## src/rtl/async_pkg.sv

```systemverilog
// Shared constants and types for the clocked-to-async link transmitter.
//   ENC_TP / ENC_FP : encoding selectors for the desync ENC parameter
//   RAIL_0 / RAIL_1 : rail indices within one dual-rail bit
//   state_t         : transmitter FSM states
package async_pkg;
  localparam int          RAIL_NUM = 2;
  localparam int          RAIL_0   = 0;  // zero-rail
  localparam int          RAIL_1   = 1;  // one-rail
  localparam logic [15:0] ENC_TP   = "TP";
  localparam logic [15:0] ENC_FP   = "FP";

  typedef enum logic [1:0] {IDLE, SEND, RTZ} state_t;
endpackage

```

## src/rtl/desync_ack_sync.sv

```systemverilog
// Two-flop synchroniser for the receiver's completion acknowledge.
//   clk : sampling clock
//   rst : synchronous active-high reset, both flops clear to 0
//   d   : asynchronous input
//   q   : synchronised output, two clk cycles of latency
module ack_sync (
  input  logic clk,
  input  logic rst,
  input  logic d,
  output logic q
);
  logic meta_q, sync_q;

  always_ff @(posedge clk) begin
    if (rst) begin
      meta_q <= 1'b0;
      sync_q <= 1'b0;
    end else begin
      meta_q <= d;
      sync_q <= meta_q;
    end
  end

  assign q = sync_q;
endmodule

```

## src/rtl/desync.sv

```systemverilog
// Clocked-to-async dual-rail link transmitter. Words arrive on valid/ready,
// are buffered in a small circular FIFO, and are launched one token at a time
// onto a dual-rail link, paced by the receiver's completion acknowledge.
//   clk      : single clock
//   rst      : synchronous active-high reset (abandons any token, flushes FIFO)
//   in_valid : upstream word valid
//   in_ready : registered !full; low while in reset
//   in       : upstream word
//   out      : dual-rail link, out[b][1] one-rail, out[b][0] zero-rail
//   ack_i    : receiver completion ack, asynchronous to clk
//   err      : sticky ack-timeout flag
// Optional feature macro: DESYNC_TIMEOUT_EN enables the ack watchdog driving
// err; without it err is tied 0.
module desync
  import async_pkg::*;
#(
  parameter logic [15:0] ENC     = ENC_TP,
  parameter int          WIDTH   = 1,
  parameter int          DEPTH   = 4,
  parameter int          TIMEOUT = 1024
) (
  input  logic                             clk,
  input  logic                             rst,
  input  logic                             in_valid,
  output logic                             in_ready,
  input  logic [WIDTH-1:0]                 in,
  output logic [WIDTH-1:0][RAIL_NUM-1:0]   out,
  input  logic                             ack_i,
  output logic                             err
);
  localparam int         PW       = $clog2(DEPTH);
  localparam logic [PW:0] FULL_CNT = (PW+1)'(DEPTH);
  localparam bit         IS_FP    = (ENC == ENC_FP);

  logic                           ack_s;
  state_t                         state_q, state_d;
  logic [WIDTH-1:0][RAIL_NUM-1:0] out_q, out_d;
  logic                           phase_q, phase_d;
  logic                           in_ready_q;
  logic [WIDTH-1:0]               mem_q [DEPTH];
  logic [PW:0]                    wptr_q, wptr_d, rptr_q, rptr_d;
  logic                           push, pop, empty;
  logic [WIDTH-1:0]               head;

  ack_sync u_ack_sync (.clk(clk), .rst(rst), .d(ack_i), .q(ack_s));

  // ---------------- FIFO ----------------
  assign push   = in_valid & in_ready_q;
  assign empty  = (wptr_q == rptr_q);
  assign head   = mem_q[rptr_q[PW-1:0]];
  assign wptr_d = wptr_q + {{PW{1'b0}}, push};
  assign rptr_d = rptr_q + {{PW{1'b0}}, pop};

  always_ff @(posedge clk) begin
    if (push) mem_q[wptr_q[PW-1:0]] <= in;
  end

  always_ff @(posedge clk) begin
    if (rst) begin
      wptr_q     <= '0;
      rptr_q     <= '0;
      in_ready_q <= 1'b0;
    end else begin
      wptr_q     <= wptr_d;
      rptr_q     <= rptr_d;
      // Registered from the post-edge occupancy, so in_ready == !full.
      in_ready_q <= ((wptr_d - rptr_d) != FULL_CNT);
    end
  end

  assign in_ready = in_ready_q;

  // ---------------- FSM: state register ----------------
  always_ff @(posedge clk) begin
    if (rst) begin
      state_q <= IDLE;
      out_q   <= '0;
      phase_q <= 1'b0;
    end else begin
      state_q <= state_d;
      out_q   <= out_d;
      phase_q <= phase_d;
    end
  end

  // ---------------- FSM: next state ----------------
  always_comb begin
    state_d = state_q;
    unique case (state_q)
      IDLE: if (!empty) state_d = SEND;
      SEND: begin
        if (IS_FP) begin
          if (ack_s) state_d = RTZ;
        end else if (ack_s == ~phase_q) begin
          state_d = IDLE;
        end
      end
      RTZ:  if (!ack_s) state_d = IDLE;
      default: state_d = IDLE;
    endcase
  end

  // ---------------- FSM: outputs ----------------
  // ack_s activity in IDLE/RTZ never touches phase; only a completed TP
  // handshake in SEND advances it.
  always_comb begin
    out_d   = out_q;
    phase_d = phase_q;
    pop     = 1'b0;
    unique case (state_q)
      IDLE: begin
        if (!empty) begin
          pop = 1'b1;
          for (int b = 0; b < WIDTH; b++) begin
            if (IS_FP) out_d[b] = {head[b], ~head[b]};
            else       out_d[b][head[b]] = ~out_q[b][head[b]];
          end
        end
      end
      SEND: begin
        if (IS_FP) begin
          if (ack_s) out_d = '0;  // spacer
        end else if (ack_s == ~phase_q) begin
          phase_d = ~phase_q;
        end
      end
      default: ;
    endcase
  end

  assign out = out_q;

  // ---------------- ack watchdog ----------------
`ifdef DESYNC_TIMEOUT_EN
  logic [15:0] tmo_q, tmo_d;
  logic        err_q, err_d;

  always_comb begin
    tmo_d = tmo_q;
    err_d = err_q;
    if (state_d != state_q) begin
      tmo_d = '0;
    end else if (state_q != IDLE) begin
      if (tmo_q != '1) tmo_d = tmo_q + 16'd1;
      if (tmo_q == 16'(TIMEOUT - 1)) err_d = 1'b1;
    end
  end

  always_ff @(posedge clk) begin
    if (rst) begin
      tmo_q <= '0;
      err_q <= 1'b0;
    end else begin
      tmo_q <= tmo_d;
      err_q <= err_d;
    end
  end

  assign err = err_q;
`else
  assign err = 1'b0;
`endif
endmodule

```

## config.mk

```make
export PLATFORM = ihp-sg13g2
export DESIGN_NAME = desync
export DESIGN_NICKNAME = d
export VERILOG_FILES = /design/src/rtl/async_pkg.sv /design/src/rtl/desync_ack_sync.sv /design/src/rtl/desync.sv
export SDC_FILE = /design/constraint.sdc
export NUM_CORES = 1
export LEC_CHECK = 0
export ABC_AREA = 1
export BUFFER_PORTS_ARGS = -buffer_cell sg13g2_buf_2
export CAP_MARGIN = 20
export CORE_AREA = 18 18 81 84
export CTS_BUF_LIST = sg13g2_buf_4 sg13g2_buf_8 sg13g2_buf_16
export DETAILED_ROUTE_END_ITERATION = 10
export DIE_AREA = 0 0 99 102
export HOLD_SLACK_MARGIN = 0.1
export RECOVER_POWER = 50
export SYNTH_ARGS = -nofsm -noshare
export SYNTH_HDL_FRONTEND = slang
export SYNTH_SLANG_ARGS = --single-unit
```

## constraint.sdc

```tcl
create_clock -name clk -period 2.5 [get_ports clk]
set_clock_uncertainty 0.2 [all_clocks]
set_input_delay 0.25 -clock clk [delete_from_list [all_inputs] [get_ports clk]]
set_output_delay 0.25 -clock clk [all_outputs]
set_load 0.05 [all_outputs]
```

## ihp-sg13g2_excerpts/config.mk

```make
# Excerpt of ihp-sg13g2/config.mk
# A value set with ?= is a default, which the design's own settings replace.
export DONT_USE_CELLS += \
sg13g2_lgcp_1 \
sg13g2_sighold \
sg13g2_slgcp_1 \
sg13g2_dfrbp_2
export IO_PLACER_V ?= Metal2
export IO_PLACER_H ?= Metal3
export CORE_MARGIN ?= 17.5
export PLACE_DENSITY ?= 0.65
export MIN_ROUTING_LAYER    ?= Metal2
export MAX_ROUTING_LAYER    ?= Metal5
```

## ihp-sg13g2_excerpts/tech.lef

```lef
# Excerpt of ihp-sg13g2/lef/sg13g2_tech.lef
LAYER Metal1
  TYPE ROUTING ;
  DIRECTION HORIZONTAL ;
  PITCH 0.42 ;
  WIDTH 0.16 ;
END Metal1
LAYER Metal2
  TYPE ROUTING ;
  DIRECTION VERTICAL ;
  PITCH 0.48 ;
  WIDTH 0.20 ;
END Metal2
LAYER Metal3
  TYPE ROUTING ;
  DIRECTION HORIZONTAL ;
  PITCH 0.42 ;
  WIDTH 0.20 ;
END Metal3
LAYER Metal4
  TYPE ROUTING ;
  DIRECTION VERTICAL ;
  PITCH 0.48 ;
  WIDTH 0.20 ;
END Metal4
LAYER Metal5
  TYPE ROUTING ;
  DIRECTION HORIZONTAL ;
  PITCH 0.42 ;
  WIDTH 0.20 ;
END Metal5
# Excerpt of ihp-sg13g2/lef/sg13g2_stdcell.lef
SITE CoreSite
  CLASS CORE ;
  SIZE 0.48 BY 3.78 ;
END CoreSite
```

## ihp-sg13g2_excerpts/setRC.tcl

```tcl
# Excerpt of ihp-sg13g2/setRC.tcl
# kohm/um and pF/um, for estimates until the routed wires are extracted.
set_layer_rc -layer Metal2 -resistance 2.53519E-03 -capacitance 1.69121E-04
set_layer_rc -layer Metal3 -resistance 1.54329E-03 -capacitance 1.82832E-04
set_layer_rc -layer Metal4 -resistance 6.31424E-04 -capacitance 1.66454E-04
set_layer_rc -layer Metal5 -resistance 6.84051E-04 -capacitance 8.57431E-05
set_wire_rc -signal -resistance 2.07259E-03 -capacitance 1.73072E-04
set_wire_rc -clock -resistance 2.48603E-03 -capacitance 1.44812E-04
```

## ihp-sg13g2_excerpts/cells.lib

```liberty
/* Excerpt of the cell library that the flow read, with its values unchanged. It holds, for a
   selection of cell families, the type with the most total area after synthesis. Some cells of the
   worst setup path after synthesis are included. Delay tables are given for some arcs of that path,
   cut to the rows and columns near its slews and loads. Other cells, attributes and tables are
   omitted. */
/* ihp-sg13g2/lib/sg13g2_stdcell_typ_1p20V_25C.lib */
library (sg13g2_stdcell_typ_1p20V_25C) {
  delay_model : table_lookup;
  capacitive_load_unit (1,pf);
  leakage_power_unit : "1pW";
  time_unit : "1ns";
  voltage_unit : "1V";
  input_threshold_pct_fall : 50;
  input_threshold_pct_rise : 50;
  nom_temperature : 25;
  nom_voltage : 1.2;
  output_threshold_pct_fall : 50;
  output_threshold_pct_rise : 50;
  slew_lower_threshold_pct_fall : 20;
  slew_lower_threshold_pct_rise : 20;
  slew_upper_threshold_pct_fall : 80;
  slew_upper_threshold_pct_rise : 80;
  operating_conditions (sg13g2_stdcell_typ_1p20V_25C) {
    process : 1;
    temperature : 25;
    voltage : 1.2;
  }
  lu_table_template (TIMING_DELAY_7x7ds1) {
    variable_1 : input_net_transition;
    variable_2 : total_output_net_capacitance;
  }
  cell (sg13g2_dfrbpq_1) {
    area : 48.9888;
    cell_leakage_power : 510.516;
    pin (Q) {
      direction : "output";
      function : "IQ";
      timing () {
        related_pin : "CLK";
        timing_sense : non_unate;
        timing_type : rising_edge;
        cell_rise (TIMING_DELAY_7x7ds1) {
          index_1 ("0.0186, 0.0966");
          index_2 ("0.039, 0.0648");
          values ( \
            "0.264872, 0.336742", \
            "0.303134, 0.374646" \
          );
        }
      }
    }
    pin (CLK) {
      direction : "input";
      capacitance : 0.00276968;
    }
    pin (D) {
      direction : "input";
      capacitance : 0.00141962;
    }
    pin (RESET_B) {
      direction : "input";
      capacitance : 0.00508666;
    }
    ff (IQ,IQN) {
      clear : "RESET_B'";
      clocked_on : "CLK";
      next_state : "D";
    }
  }
  cell (sg13g2_nand2_1) {
    area : 7.2576;
    cell_leakage_power : 81.2456;
    pin (Y) {
      direction : "output";
      function : "!(A*B)";
      timing () {
        related_pin : "A";
        timing_sense : negative_unate;
        timing_type : combinational;
        cell_fall (TIMING_DELAY_7x7ds1) {
          index_1 ("0.0186, 0.0966, 0.174");
          index_2 ("0.001, 0.0234, 0.039");
          values ( \
            "0.0301493, 0.124142, 0.187883", \
            "0.0529312, 0.165599, 0.230177", \
            "0.0657727, 0.201198, 0.27019" \
          );
        }
      }
      timing () {
        related_pin : "B";
        timing_sense : negative_unate;
        timing_type : combinational;
        cell_fall (TIMING_DELAY_7x7ds1) {
          index_1 ("0.174, 0.3294, 0.6408");
          index_2 ("0.001, 0.0234");
          values ( \
            "0.0739712, 0.196359", \
            "0.0923331, 0.247586", \
            "0.116725, 0.327295" \
          );
        }
      }
    }
    pin (A) {
      direction : "input";
      capacitance : 0.00288593;
    }
    pin (B) {
      direction : "input";
      capacitance : 0.00297812;
    }
  }
  cell (sg13g2_nand2b_1) {
    area : 9.072;
    pin (Y) {
      direction : "output";
      function : "!(!A_N*B)";
      timing () {
        related_pin : "A_N";
        timing_sense : positive_unate;
        timing_type : combinational;
        cell_rise (TIMING_DELAY_7x7ds1) {
          index_1 ("0.0966, 0.174, 0.3294");
          index_2 ("0.001, 0.0234");
          values ( \
            "0.0854411, 0.151485", \
            "0.106475, 0.173123", \
            "0.136113, 0.205001" \
          );
        }
      }
    }
    pin (A_N) {
      direction : "input";
      capacitance : 0.00224218;
    }
    pin (B) {
      direction : "input";
      capacitance : 0.00302537;
    }
  }
  cell (sg13g2_nor2_1) {
    area : 7.2576;
    cell_leakage_power : 82.9235;
    pin (Y) {
      direction : "output";
      function : "!(A+B)";
      timing () {
        related_pin : "B";
        timing_sense : negative_unate;
        timing_type : combinational;
        cell_rise (TIMING_DELAY_7x7ds1) {
          index_1 ("0.0186, 0.0966, 0.174");
          index_2 ("0.001, 0.0234, 0.039");
          values ( \
            "0.0354437, 0.167884, 0.257977", \
            "0.0583183, 0.203188, 0.293381", \
            "0.0706742, 0.236449, 0.327929" \
          );
        }
      }
    }
    pin (A) {
      direction : "input";
      capacitance : 0.00304068;
    }
    pin (B) {
      direction : "input";
      capacitance : 0.00291906;
    }
  }
  cell (sg13g2_nor2b_1) {
    area : 9.072;
    pin (Y) {
      direction : "output";
      function : "!(A+!B_N)";
      timing () {
        related_pin : "A";
        timing_sense : negative_unate;
        timing_type : combinational;
        cell_fall (TIMING_DELAY_7x7ds1) {
          index_1 ("0.0186, 0.0966, 0.174");
          index_2 ("0.001, 0.0234, 0.039");
          values ( \
            "0.0218649, 0.0737125, 0.108211", \
            "0.0430792, 0.119788, 0.157283", \
            "0.0544813, 0.15415, 0.198173" \
          );
        }
      }
    }
    pin (A) {
      direction : "input";
      capacitance : 0.00292348;
    }
    pin (B_N) {
      direction : "input";
      capacitance : 0.00226593;
    }
  }
  cell (sg13g2_xnor2_1) {
    area : 14.5152;
    cell_leakage_power : 194.767;
    pin (Y) {
      direction : "output";
      function : "!(A^B)";
    }
    pin (A) {
      direction : "input";
      capacitance : 0.00562179;
    }
    pin (B) {
      direction : "input";
      capacitance : 0.00508831;
    }
  }
  cell (sg13g2_xor2_1) {
    area : 14.5152;
    pin (X) {
      direction : "output";
      function : "(A^B)";
      timing () {
        related_pin : "B";
        timing_sense : non_unate;
        timing_type : combinational;
        cell_rise (TIMING_DELAY_7x7ds1) {
          index_1 ("0.0186, 0.0966");
          index_2 ("0.001, 0.0234");
          values ( \
            "0.0503842, 0.183117", \
            "0.0767082, 0.215298" \
          );
        }
      }
    }
    pin (A) {
      direction : "input";
      capacitance : 0.00574527;
    }
    pin (B) {
      direction : "input";
      capacitance : 0.00513561;
    }
  }
}
```

Word-level counts from Yosys, hierarchy flattened
Memories as Yosys holds them, arrays and structs flattened. A register that Yosys moved wholly into a read port is not among the register bits.
Index checks and enable logic that the tools add are counted.
{"block": "classes", "eq_ne": 8, "add_sub_neg": 3, "n_mux": 14, "order_cmp": 2, "bitwise_logic": 4, "reduce_logical": 5}
{"operator": "$mux W2", "count": 4}
{"operator": "$mux W1", "count": 7}
{"operator": "$add A3 B1 Y3", "count": 2}
{"operator": "$ne A2 B2 Y1 const B", "count": 3}
{"operator": "$pmux W2 S3", "count": 1}
{"operator": "$reduce_and A2 Y1", "count": 2}
{"operator": "$eq A3 B3 Y1", "count": 1}
{"operator": "$ne A3 B3 Y1 const B", "count": 1}
{"operator": "$not A1 Y1", "count": 3}
{"operator": "$reduce_and A3 Y1", "count": 1}
{"operator": "$sub A3 B3 Y3", "count": 1}
{"operator": "$bwmux W2", "count": 1}
{"operator": "$eq A2 B1 Y1 const B", "count": 1}
{"operator": "$eq A2 B2 Y1 const B", "count": 1}
{"operator": "$logic_not A2 Y1", "count": 1}
{"operator": "$lt A1 B2 Y1 const B", "count": 1}
{"operator": "$and A1 B1 Y1", "count": 1}
{"operator": "$demux W1 S1", "count": 1}
{"operator": "$eq A1 B1 Y1", "count": 1}
{"operator": "$ge A1 B1 Y1 const B", "count": 1}
{"operator": "$logic_and A1 B1 Y1", "count": 1}
{"block": "totals", "memories": 1, "out_inout_bits": 4, "regBits": 14, "elab_cells": 45, "ramBits": 4, "input_bits": 5}
{"name": "mem_q", "words": 4, "width": 1, "read_ports": 1, "rd_clocked_by_memory_dff": 1, "write_ports": 1, "line": "desync.sv:40", "source": "logic [WIDTH-1:0] mem_q [DEPTH];"}

Longest topological paths before layout
{"block": "depth", "ltp_word": 6, "depth_mapped": 11, "mapped_depth_nobuf": 10}

Modules after synthesis
A second synthesis with hierarchy kept.
{"block": "hier_totals", "cells_unflattened": 108, "hier_area_um2": 1636.6}
{"mod": "desync", "area_each_um2": 1495.1, "seq_area_each_um2": 734.8, "n_inst": 1, "cells_each": 101}
{"mod": "ack_sync", "area_each_um2": 141.5, "seq_area_each_um2": 98.0, "n_inst": 1, "cells_each": 7}

Least setup slack after synthesis
No wires, ideal clock.
{"block": "synth_path", "kind": "flip-flop to flip-flop", "start": "reg in_ready_q, in the netlist in_ready", "end": "reg in_ready_q, in the netlist in_ready", "period_less_slack_ns": 1.316, "stages_incl_launch_ff": 9, "setup_ns": 0.117, "required_ns": 2.183, "arrival_time_ns": 0.999, "path_slack_ns": 1.184, "cell_sequence": "dfrbpq_1 nand2_1 nor2_1 nand2_1 xor2_1 nand2b_1 nand2_1 nor2_1 nor2b_1"}
{"block": "synth_via", "elab_chain_len": 4}
{"element": "from (decl)", "line": "desync.sv:39", "source": "logic in_ready_q;"}
{"element": "from (signal assigned)", "line": "desync.sv:67", "source": "in_ready_q <= ((wptr_d - rptr_d) != FULL_CNT);"}
{"element": "$and A1 B1 Y1", "line": "desync.sv:48", "source": "assign push = in_valid & in_ready_q;"}
{"element": "$add A3 B1 Y3", "line": "desync.sv:51", "source": "assign wptr_d = wptr_q + {{PW{1'b0}}, push};"}
{"element": "$sub A3 B3 Y3", "line": "desync.sv:67"}
{"element": "$ne A3 B3 Y1", "line": "desync.sv:67"}
No other way between the ends.
A chain may end at the register's enable or synchronous reset.

Worst setup path after layout
{"block": "layout_path", "start": "reg wptr_q[0]", "end": "reg in_ready_q, in the netlist in_ready"}
{"block": "layout_via", "elab_chain_len": 6}
{"element": "from (decl)", "line": "desync.sv:41", "source": "logic [PW:0] wptr_q, wptr_d, rptr_q, rptr_d;"}
{"element": "from (signal assigned)", "line": "desync.sv:64", "source": "wptr_q <= wptr_d;"}
{"element": "$eq A3 B3 Y1", "line": "desync.sv:49", "source": "assign empty = (wptr_q == rptr_q);"}
{"element": "$mux W1", "line": "desync.sv:112", "source": "if (!empty) begin"}
{"element": "$mux W1", "line": "desync.sv:110", "source": "unique case (state_q)"}
{"element": "$add A3 B1 Y3", "line": "desync.sv:52", "source": "assign rptr_d = rptr_q + {{PW{1'b0}}, pop};"}
{"element": "$sub A3 B3 Y3 *", "line": "desync.sv:67"}
{"element": "$ne A3 B3 Y1 *", "line": "desync.sv:67"}
Every way passes the cells marked *; elsewhere a longest branch is shown, timed or not.

Use of the excerpt's cells after synthesis
{"lib_cell": "dfrbpq_1", "count": 17, "area_um2": 832.8}
{"lib_cell": "nand2_1", "count": 20, "area_um2": 145.2}
{"lib_cell": "xnor2_1", "count": 6, "area_um2": 87.1}
{"lib_cell": "nor2_1", "count": 11, "area_um2": 79.8}
{"lib_cell": "nor2b_1", "count": 4, "area_um2": 36.3}
{"lib_cell": "xor2_1", "count": 1, "area_um2": 14.5}
{"lib_cell": "nand2b_1", "count": 1, "area_um2": 9.1}
{"lib_cell": "types not in the excerpt (12)", "count": 46, "area_um2": 413.7}
{"lib_cell": "total", "count": 106, "area_um2": 1618.4}

Slew, load and delay along the worst setup path after synthesis
No wires, ideal clock.
{"block": "synth_launch", "kind": "flip-flop to flip-flop", "launch_clock_arrival_ns": 0.0000}
{"lib_cell": "dfrbpq_1", "pins": "CLK -> Q", "edges": "rise -> rise", "input_slew_ns": 0.0000, "fanout": 2, "load_pF": 0.0531, "cell_delay_ns": 0.2951, "out_arrival_ns": 0.2951}
{"lib_cell": "nand2_1", "pins": "B -> Y", "edges": "rise -> fall", "input_slew_ns": 0.2221, "fanout": 3, "load_pF": 0.0108, "cell_delay_ns": 0.1374, "out_arrival_ns": 0.4325}
{"lib_cell": "nor2_1", "pins": "B -> Y", "edges": "fall -> rise", "input_slew_ns": 0.0955, "fanout": 3, "load_pF": 0.0110, "cell_delay_ns": 0.1224, "out_arrival_ns": 0.5548}
{"lib_cell": "nand2_1", "pins": "A -> Y", "edges": "rise -> fall", "input_slew_ns": 0.1175, "fanout": 3, "load_pF": 0.0110, "cell_delay_ns": 0.1097, "out_arrival_ns": 0.6646}
{"lib_cell": "xor2_1", "pins": "B -> X", "edges": "fall -> rise", "input_slew_ns": 0.0885, "fanout": 3, "load_pF": 0.0084, "cell_delay_ns": 0.1194, "out_arrival_ns": 0.7839}
{"lib_cell": "nand2b_1", "pins": "A_N -> Y", "edges": "rise -> rise", "input_slew_ns": 0.0987, "fanout": 1, "load_pF": 0.0029, "cell_delay_ns": 0.0917, "out_arrival_ns": 0.8756}
{"lib_cell": "nand2_1", "pins": "A -> Y", "edges": "rise -> fall", "input_slew_ns": 0.0302, "fanout": 1, "load_pF": 0.0028, "cell_delay_ns": 0.0415, "out_arrival_ns": 0.9171}
{"lib_cell": "nor2_1", "pins": "B -> Y", "edges": "fall -> rise", "input_slew_ns": 0.0313, "fanout": 1, "load_pF": 0.0030, "cell_delay_ns": 0.0512, "out_arrival_ns": 0.9683}
{"lib_cell": "nor2b_1", "pins": "A -> Y", "edges": "rise -> fall", "input_slew_ns": 0.0470, "fanout": 1, "load_pF": 0.0014, "cell_delay_ns": 0.0308, "out_arrival_ns": 0.9990}
{"block": "synth_capture", "arrival_time_ns": 0.9990, "required_ns": 2.1826, "path_slack_ns": 1.1835}

==> results.md <==
- Status: finished, final reports clean
- CTS HTree Levels: 2
- Placer Congestion: 0.452
- R2R setup slack: 1.15 ns
- Setup bufs post-CTS: 0
- Die outline width: 99 um
- I/O Pins: 9
- Post-Layout Inst Area: 1930 um2
- Period minus WS final: 1.35 ns
- CTS tree: done
- Commonest non-fill, non-tap cell in the layout: nand2_1
- N_diodes: 0
- Largest net degree at the start of global routing: 9
- Synth Warn #: 1
- Mapped Area: 1620 um2
- Post-Route WL: 2200 um
- First-pass GRT wire length: 3950 um
- Vias post-DR: 702
- All-Layer GR Usage: 3.65%
- Clock latency on the worst-skew pair: 0.18 ns
- Int Pwr: 0.579 mW
- Critical path class: register to register
- Synthesis-to-finish area growth: 19.4%
- Worst path cell trace: xnor2_1 -> nand3_1 -> nand2_2 -> nand2_2 -> nand2_1 -> nand2_1 -> nand2_1 -> nand3_1 -> nor2_1 -> nor2b_1
- CP Buf/Inv Count: 0
- Post-route ant nets: 0
- Max Slew Vio Count: 0
- Mean Syn Cell Area: 15.3 um2
- TAP cells: 0
- Row Count: 17
- Congestion Overflow GR: 0
- Worst EP required: 2.37 ns
- DRC Markers: 0
- Fin. Hold Viols: 0
- Slowest CP cell: nand3_1
- Critical Path Start Type: register
- Netlist cell types: 19
- Final setup vio count: 0
- Endpoint class of the critical path: register
- Net Switching: 0.195 mW
- Clk pwr share: 17.9%
- Setup TNS: 0 ns
- Core area: 4010 um2
- Delay-heaviest family, CP: simple AND/OR/NAND/NOR gates
- Max Cap Viol: 0
- Flop pwr share: 58.0%
- Reg clk slew, reported paths: 0.04 ns
- Vias/cell: 4.94
- Placed Area: 1750 um2
- Part of the cycle the worst path needs: 53.9%
- TritonCTS Buffers: 5
- Slew @ Worst Pin: 0.232 ns
- Vias in the first global route: 749
- CP most frequent cell: nand2_1
- Clock buffer depth: 2
- Initial DRC Count: 61
- Unrepaired setup endpoints after global routing: no
- Data arrival, critical path: 1.22 ns
- Syn Inst Count: 106
- Max-slew headroom: 90.7%
- Fmax: 743 MHz
- Hold Crit Class: register to register
- Initial antenna violation count: 0
- Root Buffer: buf_4
- Die Span Y: 102 um
- CP Max Fanout: 6
- Max-fanout violation count: 0
- PortBufs: 7
- Share of cells above drive strength 1: 7.04%
- Logic pwr share: 24.1%
- Leakage: 138 nW
- Avg WL per Cell: 15.5 um
- Register area share after synthesis: 51.5%
- TritonRoute pass-1 iters: 4
- Fillers: 240
- P per Cell Area: 400 nW/um2
- Switching share of total power: 25.2%
- Post-detail-place hpwl: 1730 um
- Final net count: 146
- Post-CTS sizing: 0
- Largest stage delay, worst path: 0.24 ns
- Starting Density: 40.4%
- Clk sink count: 17
- Max IR drop VDD: 2.15 mV
- Commonest cells after routing, fill and taps aside: nand2_1, dfrbpq_1, tiehi
- Die area: 10,100 um2
- FF+latch count, synth: 17
synthesized netlist by cell type:
master	count	area, um2
nand2_1	20	145
dfrbpq_1	17	833
inv_1	11	59.9
nor2_1	11	79.8
nand3_1	10	90.7
o21ai_1	7	63.5
a21oi_1	6	54.4
xnor2_1	6	87.1
nor2b_1	4	36.3
buf_1	2	14.5
nand2_2	2	21.8
nand4_1	2	21.8
nor3_1	2	18.1
and2_1	1	9.07
buf_16	1	45.4
nand2b_1	1	9.07
tiehi	1	7.26
tielo	1	7.26
xor2_1	1	14.5
stage by stage:
stage	power [mW]	util [%]	std cells	hold slack (ns)	worst slack, ns
floorplan	0.606	-	122	0.0464	1.18
global placement	0.622	43.7	128	0.0511	1.16
detailed placement	0.625	43.7	128	0.0607	1.13
CTS	0.784	48.4	142	0.102	1.16
global route	0.824	48.2	142	0.114	0.989
finish	0.774	48.2	142	0.0989	1.15
worst reg2reg max path: cells and delay by family (launching register included):
kind | cells | stage delay, ns
flops | 1 | 0.21
simple gates | 9 | 0.71
xor+xnor | 1 | 0.12
state kept, by name (all words and copies together), names as in the netlist:
register,flops
out,2
u_ack_sync.q,1
phase_q,1
in_ready,1
u_ack_sync.meta_q,1
wptr_q,3
mem_q,4
rptr_q,3
state_q,1
logic make-up (layout without fill, tap and decap cells):
family	after synthesis	count (layout)	synth area share [%]
simple gates	53	53	26.7
other cells	2	18	0.897
flops	17	17	51.5
buf+inv	14	34	7.40
compound gates	13	13	7.29
xor+xnor	7	7	6.28
what timing repair did:
action,in CTS,in global routing
setup endpoints to repair,0,0
hold endpoints to repair,9,0
hold buffers,6,0
metal layers:
layer   wire length (um)  track usage (%)  vias up
Metal5                 0                0        -
Metal4                42                0        0
Metal2              1290             9.21      293
Metal1                 -                -      403
Metal3               867             5.72        6
power groups by stage:
stage | Sequential, mW | Clock (mW) | Combinational, mW
after floorplan | 0.473 | 0 | 0.134
final | 0.449 | 0.138 | 0.186
after detailed placement | 0.454 | 0 | 0.171
after global routing | 0.454 | 0.158 | 0.212
after CTS | 0.449 | 0.145 | 0.190
after global placement | 0.453 | 0 | 0.169
final cells by class:
type	count	area, um2	area share (%)
Clock buffer	5	72.6	3.76
Sequential cell	17	833	43.1
Tie cell	18	131	6.76
Timing Repair Buffer	15	169	8.73
Inverter	11	59.9	3.10
Clock inverter	3	16.3	0.845
Multi-Input combinational cell	73	651	33.7
worst paths after layout:
kind / cells after the start / to / start
worst max-delay path: 10 / in_ready$_SDFF_PP0_ / wptr_q[0]$_SDFF_PP0_
worst min-delay path: 2 / mem_q[1]$_DFFE_PP_ / mem_q[1]$_DFFE_PP_
worst max register to register: 10 / in_ready$_SDFF_PP0_ / wptr_q[0]$_SDFF_PP0_
worst min register to register: 2 / mem_q[1]$_DFFE_PP_ / mem_q[1]$_DFFE_PP_
No activity file was read; power rests on OpenSTA's default activity.
